$ cat src/rtl/dcr_pkg.sv
// Shared defaults, window-size helper and FSM state type for the DC offset remover.
package dcr_pkg;
  localparam int DCR_DATA_WIDTH = 12;
  localparam int DCR_AVG_WINDOW = 1024;

  typedef enum logic {
    FILL = 1'b0,
    RUN  = 1'b1
  } dcr_state_e;

  // Exact log2 of a power-of-two window length.
  function automatic int log2_win(input int n);
    int r;
    r = 0;
    for (int i = 0; i < 31; i++)
      if ((1 << i) == n) r = i;
    return r;
  endfunction
endpackage

$ cat src/rtl/adc_edge_sync.sv
// Brings the ADC clock into the clk domain and flags each rising edge with a one-cycle strobe.
module adc_edge_sync (
  input  logic clk,
  input  logic rst_n,
  input  logic adc_clk,
  output logic strobe
);
  logic s1, s2, s3;

  always_ff @(posedge clk or negedge rst_n) begin
    if (!rst_n) begin
      s1 <= 1'b0;
      s2 <= 1'b0;
      s3 <= 1'b0;
    end else begin
      s1 <= adc_clk;
      s2 <= s1;
      s3 <= s2;
    end
  end

  assign strobe = s2 & ~s3;
endmodule

$ cat src/rtl/dc_offset_remover.sv
// Block-average DC offset removal for an unsigned ADC stream.
// Define DCR_SATURATE_EN to clamp the difference instead of wrapping it.
module dc_offset_remover
  import dcr_pkg::*;
#(
  parameter int DATA_WIDTH = DCR_DATA_WIDTH,
  parameter int AVG_WINDOW = DCR_AVG_WINDOW
) (
  input  logic                         clk,
  input  logic                         rst_n,
  input  logic                         adc_clk,
  input  logic [DATA_WIDTH-1:0]        data_in,
  input  logic                         clr,
  output logic signed [DATA_WIDTH-1:0] data_out,
  output logic                         out_vld,
  output logic                         en
);
  localparam int LOG2_WIN = log2_win(AVG_WINDOW);
  localparam int ACC_W    = DATA_WIDTH + LOG2_WIN;

  dcr_state_e            state, state_nxt;
  logic                  strobe, cap, win_close;
  logic [ACC_W-1:0]      acc, sum;
  logic [LOG2_WIN-1:0]   cnt;
  logic [DATA_WIDTH-1:0] mean, red, red_q;
  logic                  vld_q, run_q;

  adc_edge_sync u_sync (
    .clk    (clk),
    .rst_n  (rst_n),
    .adc_clk(adc_clk),
    .strobe (strobe)
  );

  assign cap       = strobe & ~clr;
  assign win_close = cap & (&cnt);
  assign sum       = acc + {{LOG2_WIN{1'b0}}, data_in};

`ifdef DCR_SATURATE_EN
  localparam logic signed [DATA_WIDTH:0] SAT_MAX = {2'b00, {(DATA_WIDTH-1){1'b1}}};
  localparam logic signed [DATA_WIDTH:0] SAT_MIN = {2'b11, {(DATA_WIDTH-1){1'b0}}};
  logic signed [DATA_WIDTH:0] diff;

  always_comb begin
    diff = $signed({1'b0, data_in}) - $signed({1'b0, mean});
    red  = diff[DATA_WIDTH-1:0];
    if (diff > SAT_MAX)      red = SAT_MAX[DATA_WIDTH-1:0];
    else if (diff < SAT_MIN) red = SAT_MIN[DATA_WIDTH-1:0];
  end
`else
  // Low bits of the (DATA_WIDTH+1)-bit difference are identical to a DATA_WIDTH-bit subtract.
  always_comb begin
    red = data_in - mean;
  end
`endif

  always_ff @(posedge clk or negedge rst_n) begin
    if (!rst_n) state <= FILL;
    else        state <= state_nxt;
  end

  always_comb begin
    state_nxt = state;
    if (clr)            state_nxt = FILL;
    else if (win_close) state_nxt = RUN;
  end

  always_ff @(posedge clk or negedge rst_n) begin
    if (!rst_n) begin
      acc      <= '0;
      cnt      <= '0;
      mean     <= '0;
      red_q    <= '0;
      run_q    <= 1'b0;
      vld_q    <= 1'b0;
      data_out <= '0;
      out_vld  <= 1'b0;
      en       <= 1'b0;
    end else if (clr) begin
      acc      <= '0;
      cnt      <= '0;
      mean     <= '0;
      red_q    <= '0;
      run_q    <= 1'b0;
      vld_q    <= 1'b0;
      data_out <= '0;
      out_vld  <= 1'b0;
      en       <= 1'b0;
    end else begin
      vld_q   <= cap;
      out_vld <= vld_q;
      if (cap) begin
        // Difference uses the mean in force before this sample, even on window close.
        red_q <= red;
        run_q <= (state == RUN);
        if (win_close) begin
          mean <= sum[ACC_W-1:LOG2_WIN];
          acc  <= '0;
          cnt  <= '0;
        end else begin
          acc  <= sum;
          cnt  <= cnt + 1'b1;
        end
      end
      if (vld_q) begin
        data_out <= run_q ? red_q : '0;
        en       <= run_q;
      end
    end
  end
endmodule

$ cat config.mk
export PLATFORM = asap7
export DESIGN_NAME = dc_offset_remover
export DESIGN_NICKNAME = d
export VERILOG_FILES = /design/src/rtl/dcr_pkg.sv /design/src/rtl/adc_edge_sync.sv /design/src/rtl/dc_offset_remover.sv
export SDC_FILE = /design/constraint.sdc
export NUM_CORES = 1
export LEC_CHECK = 0
export BUFFER_PORTS_ARGS = -buffer_cell BUFx4_ASAP7_75t_R
export CELL_PAD_IN_SITES_DETAIL_PLACEMENT = 1
export CELL_PAD_IN_SITES_GLOBAL_PLACEMENT = 1
export CORE_ASPECT_RATIO = 0.5
export CORE_UTILIZATION = 54
export CORNER = TC
export DETAILED_ROUTE_END_ITERATION = 8
export GPL_TIMING_DRIVEN = 0
export PLACE_DENSITY = 0.91
export SYNTH_ARGS = -nofsm -noshare
export SYNTH_HDL_FRONTEND = slang
export SYNTH_SLANG_ARGS = --single-unit
$ cat constraint.sdc
# times in ps, capacitances in fF
create_clock -name clk -period 870 [get_ports clk]
set_input_delay 174 -clock clk [delete_from_list [all_inputs] [get_ports clk]]
set_output_delay 174 -clock clk [all_outputs]
set_load 1 [all_outputs]
# After elaboration in Yosys (flattened, before gate mapping)
# Cells that the tools add are included.
totals:
  reg_bits: 76
op_classes:
  addsub: 3
  mux: 22
  bitwise_logic: 5
  n_reduce_logical: 5
ops:
  columns: ["operator", "count"]
  rows:
  - ["$mux W12", 8]
  - ["$mux W22", 3]
  - ["$mux W10", 3]
  - ["$add A22 B12 Y22", 1]
  - ["$sub A12 B12 Y12", 1]
  - ["$add A10 B1 Y10 const B", 1]
  - ["$reduce_and A10 Y1", 1]
  - ["$mux W1", 8]
  - ["$reduce_bool A2 Y1", 3]
  - ["$and A1 B1 Y1", 3]
  - ["$not A1 Y1", 2]
  - ["$reduce_and A2 Y1", 1]

# Longest topological paths before layout
# Gate-level depths: netlist (run 1).
logic_depth:
  word_depth: 7
  depth_mapped: 13
  ltp_nobuf: 13

# By module
# A second synthesis (run 1) with hierarchy kept.
hier_totals:
  cells_unflattened: 480
  area_unflattened_um2: 72.229
by_module_without_submodules:
  columns: ["module", "instances", "cells_per_inst", "area_each_um2", "seq_area_each_um2"]
  rows:
  - ["dc_offset_remover", 1, 473, 70.771, 27.673]
  - ["adc_edge_sync", 1, 7, 1.458, 1.137]

# Worst setup path before layout (run 1)
# Ideal clock, no wire load.
synth_timing:
  path_type: "in2reg"
  start: "input data_in[1]"
  end: "register red_q[11]"
  arrival_time_ps: 498.4
  path_slack_ps: 362.9
  cell_stages: 13
  n_path_buf: 0
  path_cell_list: "INVx1 FAx1 INVx1 FAx1 MAJx2 MAJx2 AO21x1 AO22x1 AO21x1 OAI21x1 OA211x2 OR3x1 AO32x1"
synth_via:
  elab_chain_cells: 3
synth_rtl:
  columns: ["element", "line", "source"]
  rows:
  - ["from (decl)", "dc_offset_remover.sv:12", "input logic [DATA_WIDTH-1:0] data_in,"]
  - ["$sub A12 B12 Y12", "dc_offset_remover.sv:53", "red = data_in - mean;"]
  - ["$mux W12", "dc_offset_remover.sv:92", "if (cap) begin"]
  - ["$mux W12", "dc_offset_remover.sv:79", "end else if (clr) begin"]
  - ["to (signal assigned)", "dc_offset_remover.sv:94", "red_q <= red;"]
  - ["to (decl)", "dc_offset_remover.sv:25", "logic [DATA_WIDTH-1:0] mean, red, red_q;"]
# Every way passes these cells. The select of a mux whose other input is x is not followed.
# A chain may end at the register's enable or synchronous reset.

# Worst setup path in the final report (run 1)
# Same ends and word-level chain as after synthesis.

==> results of run 1 <==
[worst max path at each step]
stage | end | from
after detailed placement | red_q[11] | data_in[1]
after CTS | red_q[11] | data_in[1]
final | red_q[11] | data_in[1]
after global routing | red_q[11] | data_in[0]
after floorplan | red_q[11] | data_in[1]
after global placement | red_q[11] | data_in[1]
[layout make-up]
class,instances,area (µm²)
sequential,76,28.81
clock inverter,4,0.3791
timing repair buffer,23,2.347
clock buffer,11,1.327
fill,863,42.87
inverter,55,2.435
tie,76,3.324
buffer,24,2.245
tap,56,1.633
multi-input combinational,288,33.84
[through the flow]
stage / power (W) / utilization, % / instances / hold WS, ps
after CTS: 0.0001952 / 64.04 / 613 / 42.28
final: 0.0001950 / 64.04 / 613 / 42.17
after global placement: 0.0001261 / 62.61 / 598 / 46.77
after detailed placement: 0.0001271 / 62.61 / 598 / 47.32
after global routing: 0.0002016 / 64.04 / 613 / 43.95
after floorplan: 0.0001177 / - / 519 / 46.63
[layer usage]
metal / share of wire [%] / GRT usage (%) / vias up
M3: 49 / 18.90 / 255
M5: 2.2 / 2.220 / 0
M6: 0 / 0 / 0
M2: 40 / 23.09 / 2539
M4: 9.2 / 2.720 / 30
M7: 0 / 0 / -
M1: - / - / 1641
[where the power goes]
| group | switching (W) | internal (W) | leakage, nW |
|---|---|---|---|
| combinational | 0.0000282 | 0.0000258 | 41.7 |
| clock | 0.0000388 | 0.0000308 | 2.15 |
| sequential | 0.00000425 | 0.0000672 | 11.1 |
[flip-flops by register name, indices dropped and copies added (netlist names)]
signal     flops
acc           22
data_out      12
mean          12
red_q         12
cnt           10
en             1
out_vld        1
run_q          1
state          1
u_sync.s1      1
u_sync.s2      1
u_sync.s3      1
vld_q          1
[critical path, cell delays in order]
cell and delay [ps]:
BUFx4 22, INVx1 18, FAx1 34, INVx1 20, FAx1 34, MAJx2 32
MAJx2 26, AO21x1 16, AO22x1 28, AO21x1 21, OAI21x1 14, OA211x2 42
OR3x1 30, AO32x1 32
[cells in the final DEF (no fill, tap or decap), drive strengths merged]
cell       synthesis  final
DFFASRHQN         76     76
TIEHI              1     76
INV               55     59
BUF               24     58
XNOR2             35     35
AO21              27     27
NAND2             27     27
OAI21             22     22
AND3              19     19
MAJ               19     19
OAI22             19     19
AND2              17     17
OA211             14     14
OR3               13     13
AO32              12     12
NOR2              11     11
XOR2              11     11
OA21              11     11
OR2                8      8
AO22               6      6
FA                 3      3
OR5                2      2
OR4                2      2
AOI22              2      2
AO221              2      2
NOR3               1      1
AND4               1      1
NAND3              1      1
AOI211             1      1
AO31               1      1
OA22               1      1
[cell families (layout without fill, tap and decap cells)]
family | count (synthesis) | in the layout | share of synthesized area [%]
flip-flops | 76 | 76 | 42.76
buffers and inverters | 79 | 117 | 6.947
adder cells (fa/ha/maj) | 22 | 22 | 4.609
other | 1 | 76 | 0.06492
AO/OA/AOI/OAI | 118 | 118 | 20.45
XOR/XNOR | 46 | 46 | 11.01
AND/OR/NAND/NOR | 102 | 102 | 14.15
==> flow_summary.toml, run 1 <==
[setup_path]
crit_fanout = 2
reg2reg_to = "red_q[11]"
crit_required_ps = 928
reg2reg_from = "mean[0]"
rrSetupSlack_ps = 438
start_kind = "primary input"
cp.arrival_ps = 545
end_kind = "flop"
critPathKind = "primary input to flop"
reg2regPathDepth = 13

[die]
ios = 30
row_count = 28
fp.dieH_um = 9.898
start_util_pct = 56.52
die_area_um2 = 176.1
core_area_um2 = 119.2
die_w_um = 17.80

[logic_synthesis]
synth_area_leader_cell = "DFFASRHQNx1"
yosysSeqAreaShare_pct = 42.76
syn_area_per_cell_um2 = 0.1517
synthTopCellsByArea = "DFFASRHQNx1 43%, XNOR2x2 7.6%, OAI22x1 4.1%"
ys_ff_latch = 76
ys_warn_count = 1
synthFlopType = "DFFASRHQNx1"
async_flop_share_pct = 100.0
yosysTopAreaCellShare_pct = 42.76
syn_inst = 444
synth.distinct_cells = 38
yosysMostFrequentCell = "DFFASRHQNx1"
syn_area_um2 = 67.37
ys_top_cells_by_count = "76 x DFFASRHQNx1, 53 x INVx1, 32 x XNOR2x2, 27 x AO21x1, 25 x NAND2x1"

[cts]
h-tree-depth = 3
clkLatencyLatePin_ps = 65
post-cts-setup-buffer-count = 0
cts_resized = 0
clkTransAtPathRegs_ps = 25
clock_sinks = 76
cts-buffers-inserted = 9
clk_path_buf_depth = 2
cts_root_buffer = "BUFx4"
cts_tree = "built"
cts_hold_buf = 0

[run]
maxCapViolCount = 0

[min_path]
whs_path_depth = 1
hp-class = "flop to flop"
worstHoldEndpoint = "u_sync.s2"
worstHoldStart = "u_sync.s1"

[placement]
place.gp.congestion = 0.5582
place_hpwl_mm = 1.010
port_buffers = 23
dpl-instance-area_um2 = 74.64
place_ws_ps = 315.1

[sta]
setup_viol = 0
fin_ws_ps = 383.5
fin_crit_sh_pct = 55.92
clock_skew_ps = 4.528
fmax_mhz = 2056
rsz0062_at_grt = "false"
slew_violations = 0
relSlewSlack_pct = 26.29
final-hold-violation-count = 0
final.setup.tns_ps = 0
tightest_slew_ps = 235.9
fin_crit_ps = 486.5

[route]
vias = 4465
wire_per_inst_um = 2.214
wl_mm = 1.357
wirelength_m2_um = 538
postRouteAntennaNets = 0
drtIter0Drc = 102
drc_errors = 0
via_per_inst = 7.284
wl_m3_um = 664
m4_length_um = 125
drt_pass1_iterations = 4

[cells_and_area]
antenna_cells = 0
fin_area_um2 = 76.34
area_delta_synth_final_pct = 13.31
drive_gt1_share_pct = 32.50
final_nets = 572

[grt]
first_global_vias = 4250
grt_overflow = 0
grt_usage_pct = 9.604
grt_pass1_wl_mm = 2.143
grt_max_degree = 77

[run_status]
status = "completed"

[power]
p_leak_nw = 54.97
pwr_density_cell_nw_per_um2 = 2555
vdd_ir_drop_max_uv = 880.7
No activity file was read; power rests on OpenSTA's default activity.
==> run 2, diff against run 1 <==
--- a/config.mk
+++ b/config.mk
@@ -5,15 +5,16 @@
 export SDC_FILE = /design/constraint.sdc
 export NUM_CORES = 1
 export LEC_CHECK = 0
+export ABC_AREA = 1
 export BUFFER_PORTS_ARGS = -buffer_cell BUFx4_ASAP7_75t_R
 export CELL_PAD_IN_SITES_DETAIL_PLACEMENT = 1
 export CELL_PAD_IN_SITES_GLOBAL_PLACEMENT = 1
 export CORE_ASPECT_RATIO = 0.5
-export CORE_UTILIZATION = 54
+export CORE_UTILIZATION = 45
 export CORNER = TC
 export DETAILED_ROUTE_END_ITERATION = 8
 export GPL_TIMING_DRIVEN = 0
-export PLACE_DENSITY = 0.91
+export PLACE_DENSITY = 0.82
 export SYNTH_ARGS = -nofsm -noshare
 export SYNTH_HDL_FRONTEND = slang
 export SYNTH_SLANG_ARGS = --single-unit
==> constraint.sdc (replaced) <==
# times in ps, capacitances in fF
create_clock -name clk -period 400 [get_ports clk]
set_input_delay 80 -clock clk [delete_from_list [all_inputs] [get_ports clk]]
set_output_delay 80 -clock clk [all_outputs]
set_load 1 [all_outputs]
==> flow_summary.toml, run 2 <==
[logic_synthesis]
ys_warn_count = 1
ys_ff_latch = 76
yosysMostFrequentCell = "INVx1"
syn_inst = 543
async_flop_share_pct = 100.0
yosysTopAreaCellShare_pct = 38.90
syn_area_um2 = 74.07
yosysSeqAreaShare_pct = 38.90
synthFlopType = "DFFASRHQNx1"
syn_area_per_cell_um2 = 0.1364
synthTopCellsByArea = "DFFASRHQNx1 39%, OAI21x1 8.5%, NAND2x1 8.3%"
ys_top_cells_by_count = "85 x INVx1, 76 x DFFASRHQNx1, 70 x NAND2x1, 54 x OAI21x1"
synth_area_leader_cell = "DFFASRHQNx1"
synth.distinct_cells = 39

[cells_and_area]
fin_util_pct = 51.80
final_cell_mix = "85 x INVx1, 76 x DFFASRHQNx1, 76 x TIEHIx1"
final_common_cell = "INVx1"
area_delta_synth_final_pct = 12.72
antenna_cells = 0
largest_reg_flops = 22
num-fill-cells = 1109
drive_gt1_share_pct = 22.61
regMostFlops = "acc"
final_nets = 674

[cts]
clkTransAtPathRegs_ps = 28
cts_tree = "built"
clkLatencyLatePin_ps = 66
cts_resized = 0
clock_sinks = 76
clk_path_buf_depth = 2
post-cts-setup-buffer-count = 0
cts_hold_buf = 0
h-tree-depth = 3
cts_root_buffer = "BUFx4"
cts-buffers-inserted = 9

[power]
vdd_ir_drop_max_uv = 2094
pwr_density_cell_nw_per_um2 = 5342
p_leak_nw = 56.91

[die]
die_w_um = 20.14
row_count = 33
die_area_um2 = 223.0
start_util_pct = 45.95
core_area_um2 = 161.2
ios = 30
fp.dieH_um = 11.07

[placement]
place.gp.congestion = 0.5625
place_hpwl_mm = 1.163
port_buffers = 26

[sta]
fmax_mhz = 3033
setup_viol = 0
relSlewSlack_pct = 40.35
clock_skew_ps = 5.709
final.setup.tns_ps = 0
final-hold-violation-count = 0
fin_crit_sh_pct = 82.43
fin_crit_ps = 329.7
slew_violations = 0
rsz0062_at_grt = "false"
tightest_slew_ps = 190.9

[grt]
grt_usage_pct = 8.495
grt_max_degree = 77
first_global_vias = 4847
grt_overflow = 0
grt_pass1_wl_mm = 2.403

[setup_path]
crit_required_ps = 445
critPathKind = "flop to flop"
start_kind = "flop"
cp.arrival_ps = 375
crit_fanout = 5
end_kind = "flop"

[route]
drtIter0Drc = 163
wire_per_inst_um = 2.030
postRouteAntennaNets = 0
drc_errors = 0
via_per_inst = 6.826
wl_mm = 1.472
vias = 4949
drt_pass1_iterations = 2

[run]
maxCapViolCount = 0

[min_path]
hp-class = "primary input to flop"

[run_status]
status = "completed"
[run 2: cell types whose count changed in the layout (fill, tap and decap cells not counted), sizes merged, moves of 9 or more]
cell,change
XNOR2,-21
OA211,-13
NAND2,+48
AO32,+9
AOI21,+27
MAJ,-17
NOR2,+25
AO21,-14
INV,+43
OAI22,-12
OAI21,+32
[run 2: cell families (layout without fill, tap and decap cells)]
group / count (synthesis) / after routing / synth area share, %
other cells: 1 / 76 / 0.05906
simple gates: 176 / 176 / 22.83
fa+ha+maj: 5 / 5 / 1.181
flops: 76 / 76 / 38.90
compound gates: 141 / 141 / 22.19
xor+xnor: 32 / 32 / 7.126
buf+inv: 112 / 153 / 7.717
[run 2: stage by stage]
stage	worst slack [ps]	std cells	area [µm²]	hold WS (ps)	total power (W)
after floorplan	64.73	618	77.35	46.63	0.0002816
after global placement	15.91	710	81.93	47.20	0.0003041
after detailed placement	14.58	710	81.93	47.36	0.0003063
after CTS	71.89	725	83.49	19.45	0.0004469
after global routing	56.22	725	83.49	16.30	0.0004624
final	70.27	725	83.49	21.02	0.0004460
[run 2: worst paths after layout]
kind / from / to / slack [ps] / cells past startpoint
max in group asynchronous: rst_n / acc[15] / 306 / 1
hold reg to reg: u_sync.s1 / u_sync.s2 / 46 / 1
hold / removal: adc_clk / u_sync.s1 / 21 / 1
setup / recovery: acc[1] / acc[12] / 70 / 9
setup reg to reg: acc[1] / acc[12] / 70 / 9
min in group asynchronous: rst_n / data_out[7] / 44 / 1
[run 2: cell type report]
cell class	count	area [µm²]	area share, %
multi-input cells	354	39.50	47.31
flip-flops and latches	76	28.81	34.51
inverters	97	4.432	5.309
tie cells	76	3.324	3.982
repair buffers	26	2.654	3.178
well taps	66	1.925	2.305
plain buffers	15	1.283	1.537
clock buffers	10	1.123	1.345
clock inverters	5	0.4374	0.5239
[run 2: power by group]
group	internal, W	leakage [nW]	switching, W	total (W)
sequential	0.000149	11.3	0.0000107	0.000160
clock	0.0000572	1.89	0.0000872	0.000144
combinational	0.0000530	43.8	0.0000886	0.000142
total	0.000259	56.9	0.000187	0.000446
[run 2: critical path, stage by stage, from the launching register on]
cell,delay [ps]
DFFASRHQNx1,77
INVx2,26
FAx1,43
NOR2x1,24
OAI21x1,29
OAI21x1,30
AOI21x1,25
OR2x2,25
NAND2x1,13
OAI21x1,14
[run 2: metal layers]
metal	routed length (µm)	track usage (%)	up-vias	share of wire (%)
M6	0	0	0	0
M1	-	-	1882	-
M7	0	0	-	0
M5	25	1.748	0	1.7
M4	120	1.916	30	8.2
M2	591	20.40	2835	40
M3	735	17.31	202	50
==> run 3, diff against run 2 <==
--- a/config.mk
+++ b/config.mk
@@ -5,16 +5,16 @@
 export SDC_FILE = /design/constraint.sdc
 export NUM_CORES = 1
 export LEC_CHECK = 0
-export ABC_AREA = 1
+export ABC_AREA = 0
 export BUFFER_PORTS_ARGS = -buffer_cell BUFx4_ASAP7_75t_R
 export CELL_PAD_IN_SITES_DETAIL_PLACEMENT = 1
 export CELL_PAD_IN_SITES_GLOBAL_PLACEMENT = 1
 export CORE_ASPECT_RATIO = 0.5
-export CORE_UTILIZATION = 45
+export CORE_UTILIZATION = 46
 export CORNER = TC
 export DETAILED_ROUTE_END_ITERATION = 8
 export GPL_TIMING_DRIVEN = 0
-export PLACE_DENSITY = 0.82
+export PLACE_DENSITY = 0.83
 export SYNTH_ARGS = -nofsm -noshare
 export SYNTH_HDL_FRONTEND = slang
 export SYNTH_SLANG_ARGS = --single-unit
==> constraint.sdc (replaced) <==
# times in ps, capacitances in fF
create_clock -name clk -period 296 [get_ports clk]
set_input_delay 59.2 -clock clk [delete_from_list [all_inputs] [get_ports clk]]
set_output_delay 59.2 -clock clk [all_outputs]
set_load 1 [all_outputs]
==> flow_summary.toml, run 3 (synthesis results as in run 1) <==
[run_status]
status = "complete, but fails checks"
failed_checks = "negative setup slack"

[grt]
grt_usage_pct = 8.870
grt_max_degree = 77
grt_overflow = 0
first_global_vias = 4327
grt_pass1_wl_mm = 2.250

[placement]
port_buffers = 23
place.gp.congestion = 0.5696
dpl-instance-area_um2 = 75.48
place_hpwl_um = 976.5
numPlacedInstances = 604

[route]
drtIter0Drc = 159
drc_errors = 0
vias = 4685
via_per_inst = 6.993
drt_pass1_iterations = 3
wire_per_inst_um = 2.152
wl_mm = 1.442
postRouteAntennaNets = 0

[cells_and_area]
fin_util_pct = 57.45
drive_gt1_share_pct = 39.47
regMostFlops = "acc"
num-fill-cells = 979
antenna_cells = 0
fin_area_um2 = 82.06
layout.cells.non_filler = 670
final_cell_mix = "76 x DFFASRHQNx1, 76 x TIEHIx1, 51 x INVx1"
final_nets = 623
area_delta_synth_final_pct = 21.79
largest_reg_flops = 22

[setup_path]
reg2reg_from = "mean[0]"
end_kind = "flop"
critPathKind = "flop to flop"
cpMaxStageDelayCell = "DFFASRHQNx1"
start_kind = "flop"
cp.arrival_ps = 451
crit_required_ps = 344
startpoint = "mean[0]"
worstPathCellList = "NOR2x1, FAx1, INVx1, FAx1, MAJx2, MAJx2, AO21x1, AO22x2, AO21x1, OAI21x1, OA211x2, OR3x1, AO32x1"
cp_slowest_stage_delay_ps = 67
crit_fanout = 2

[sta]
fmax_mhz = 2478
fin_crit_ps = 403.5
fin_ws_ps = -107.5
relSlewSlack_pct = 30.79
slew_violations = 0
setup_viol = 45
fin_crit_sh_pct = 136.3
final-hold-violation-count = 0
clock_skew_ps = 4.982
tightest_slew_ps = 221.5
rsz0062_at_grt = "true"

[die]
row_count = 31
start_util_pct = 47.17
die_area_um2 = 201.8
ios = 30
core_area_um2 = 142.8
die_w_um = 19.12
fp.dieH_um = 10.56

[min_path]
hp-class = "primary input to async pin"

[power]
netSwitchingPower_w = 0.0002169
clkPwrFrac_pct = 33.4
vdd_ir_drop_max_uv = 2045
seq_power_share_pct = 35.8
p_int_w = 0.0003656
p_comb_share_pct = 30.8
p_sw_share_pct = 37.24
pwr_density_cell_nw_per_um2 = 7100
p_leak_nw = 66.30

[cts]
cts_root_buffer = "BUFx4"
clock_sinks = 76
h-tree-depth = 3
cts_tree = "built"
clk_path_buf_depth = 2
clkTransAtPathRegs_ps = 27
clkLatencyLatePin_ps = 66
cts-buffers-inserted = 9

[run]
maxCapViolCount = 0
## run 3: metal layers
metal / up-vias / global-route usage [%] / wire length [µm] / part of all wire [%]
M7: - / 0 / 0 / 0
M2: 2677 / 21.32 / 572 / 40
M1: 1741 / - / - / -
M5: 0 / 1.710 / 25 / 1.7
M6: 0 / 0 / 0 / 0
M4: 27 / 2.078 / 127 / 8.8
M3: 240 / 17.99 / 716 / 50
## run 3: critical path: cells and delay by family, from the launching register on
kind / cells / cell delay (ps)
flops: 1 / 67
simple gates: 2 / 38
compound gates: 6 / 143
fa+ha+maj: 4 / 117
buf+inv: 1 / 21
## run 3: path summary, 6_finish.rpt
| path | to | slack (ps) | cells past startpoint |
|---|---|---|---|
| setup / recovery | red_q[11] | -108 | 13 |
| hold / removal | cnt[6] | 13 | 1 |
| setup reg to reg | red_q[11] | -108 | 13 |
| hold reg to reg | u_sync.s2 | 43 | 1 |
| max in group asynchronous | acc[16] | 213 | 1 |
| min in group clk | u_sync.s1 | 16 | 2 |
## run 3: layout make-up
| class | instances | area, µm² | area share (%) |
|---|---|---|---|
| Multi-Input combinational cell | 288 | 34.35 | 41.86 |
| Sequential cell | 76 | 28.81 | 35.11 |
| Timing Repair Buffer | 75 | 7.348 | 8.955 |
| Tie cell | 76 | 3.324 | 4.051 |
| Inverter | 55 | 2.464 | 3.003 |
| Buffer | 23 | 2.391 | 2.914 |
| Tap cell | 62 | 1.808 | 2.203 |
| Clock buffer | 10 | 1.123 | 1.368 |
| Clock inverter | 5 | 0.4374 | 0.5330 |
## run 3: power by group through the flow
stage | logic, W | clock network, W | registers, W
global route | 0.000187 | 0.000204 | 0.000210
detailed placement | 0.000159 | 0 | 0.000216
global placement | 0.000158 | 0 | 0.000215
floorplan | 0.000134 | 0 | 0.000214
CTS | 0.000175 | 0.000194 | 0.000209
finish | 0.000180 | 0.000194 | 0.000209
## run 3: metrics by stage
| step | setup slack [ps] | setup TNS (ps) | hold slack (ps) | power, W |
|---|---|---|---|---|
| floorplan | -106.9 | -1698 | 38.04 | 0.0003480 |
| global placement | -134.6 | -2678 | 46.74 | 0.0003730 |
| detailed placement | -138.1 | -2774 | 47.74 | 0.0003752 |
| CTS | -107.6 | -2176 | 16.25 | 0.0005775 |
| global route | -122.0 | -2631 | 14.12 | 0.0006007 |
| finish | -107.5 | -2233 | 12.61 | 0.0005826 |
## run 3: repair_timing
item | 4_1_cts | 5_1_grt
hold buffers | 1 | 0
gates resized for setup | 6 | 5
endpoints found under the setup margin | 44 | 45
pin swaps | 35 | 24
endpoints found under the hold margin | 1 | 0
setup buffers | 35 | 16
gates cloned | 1 | 0
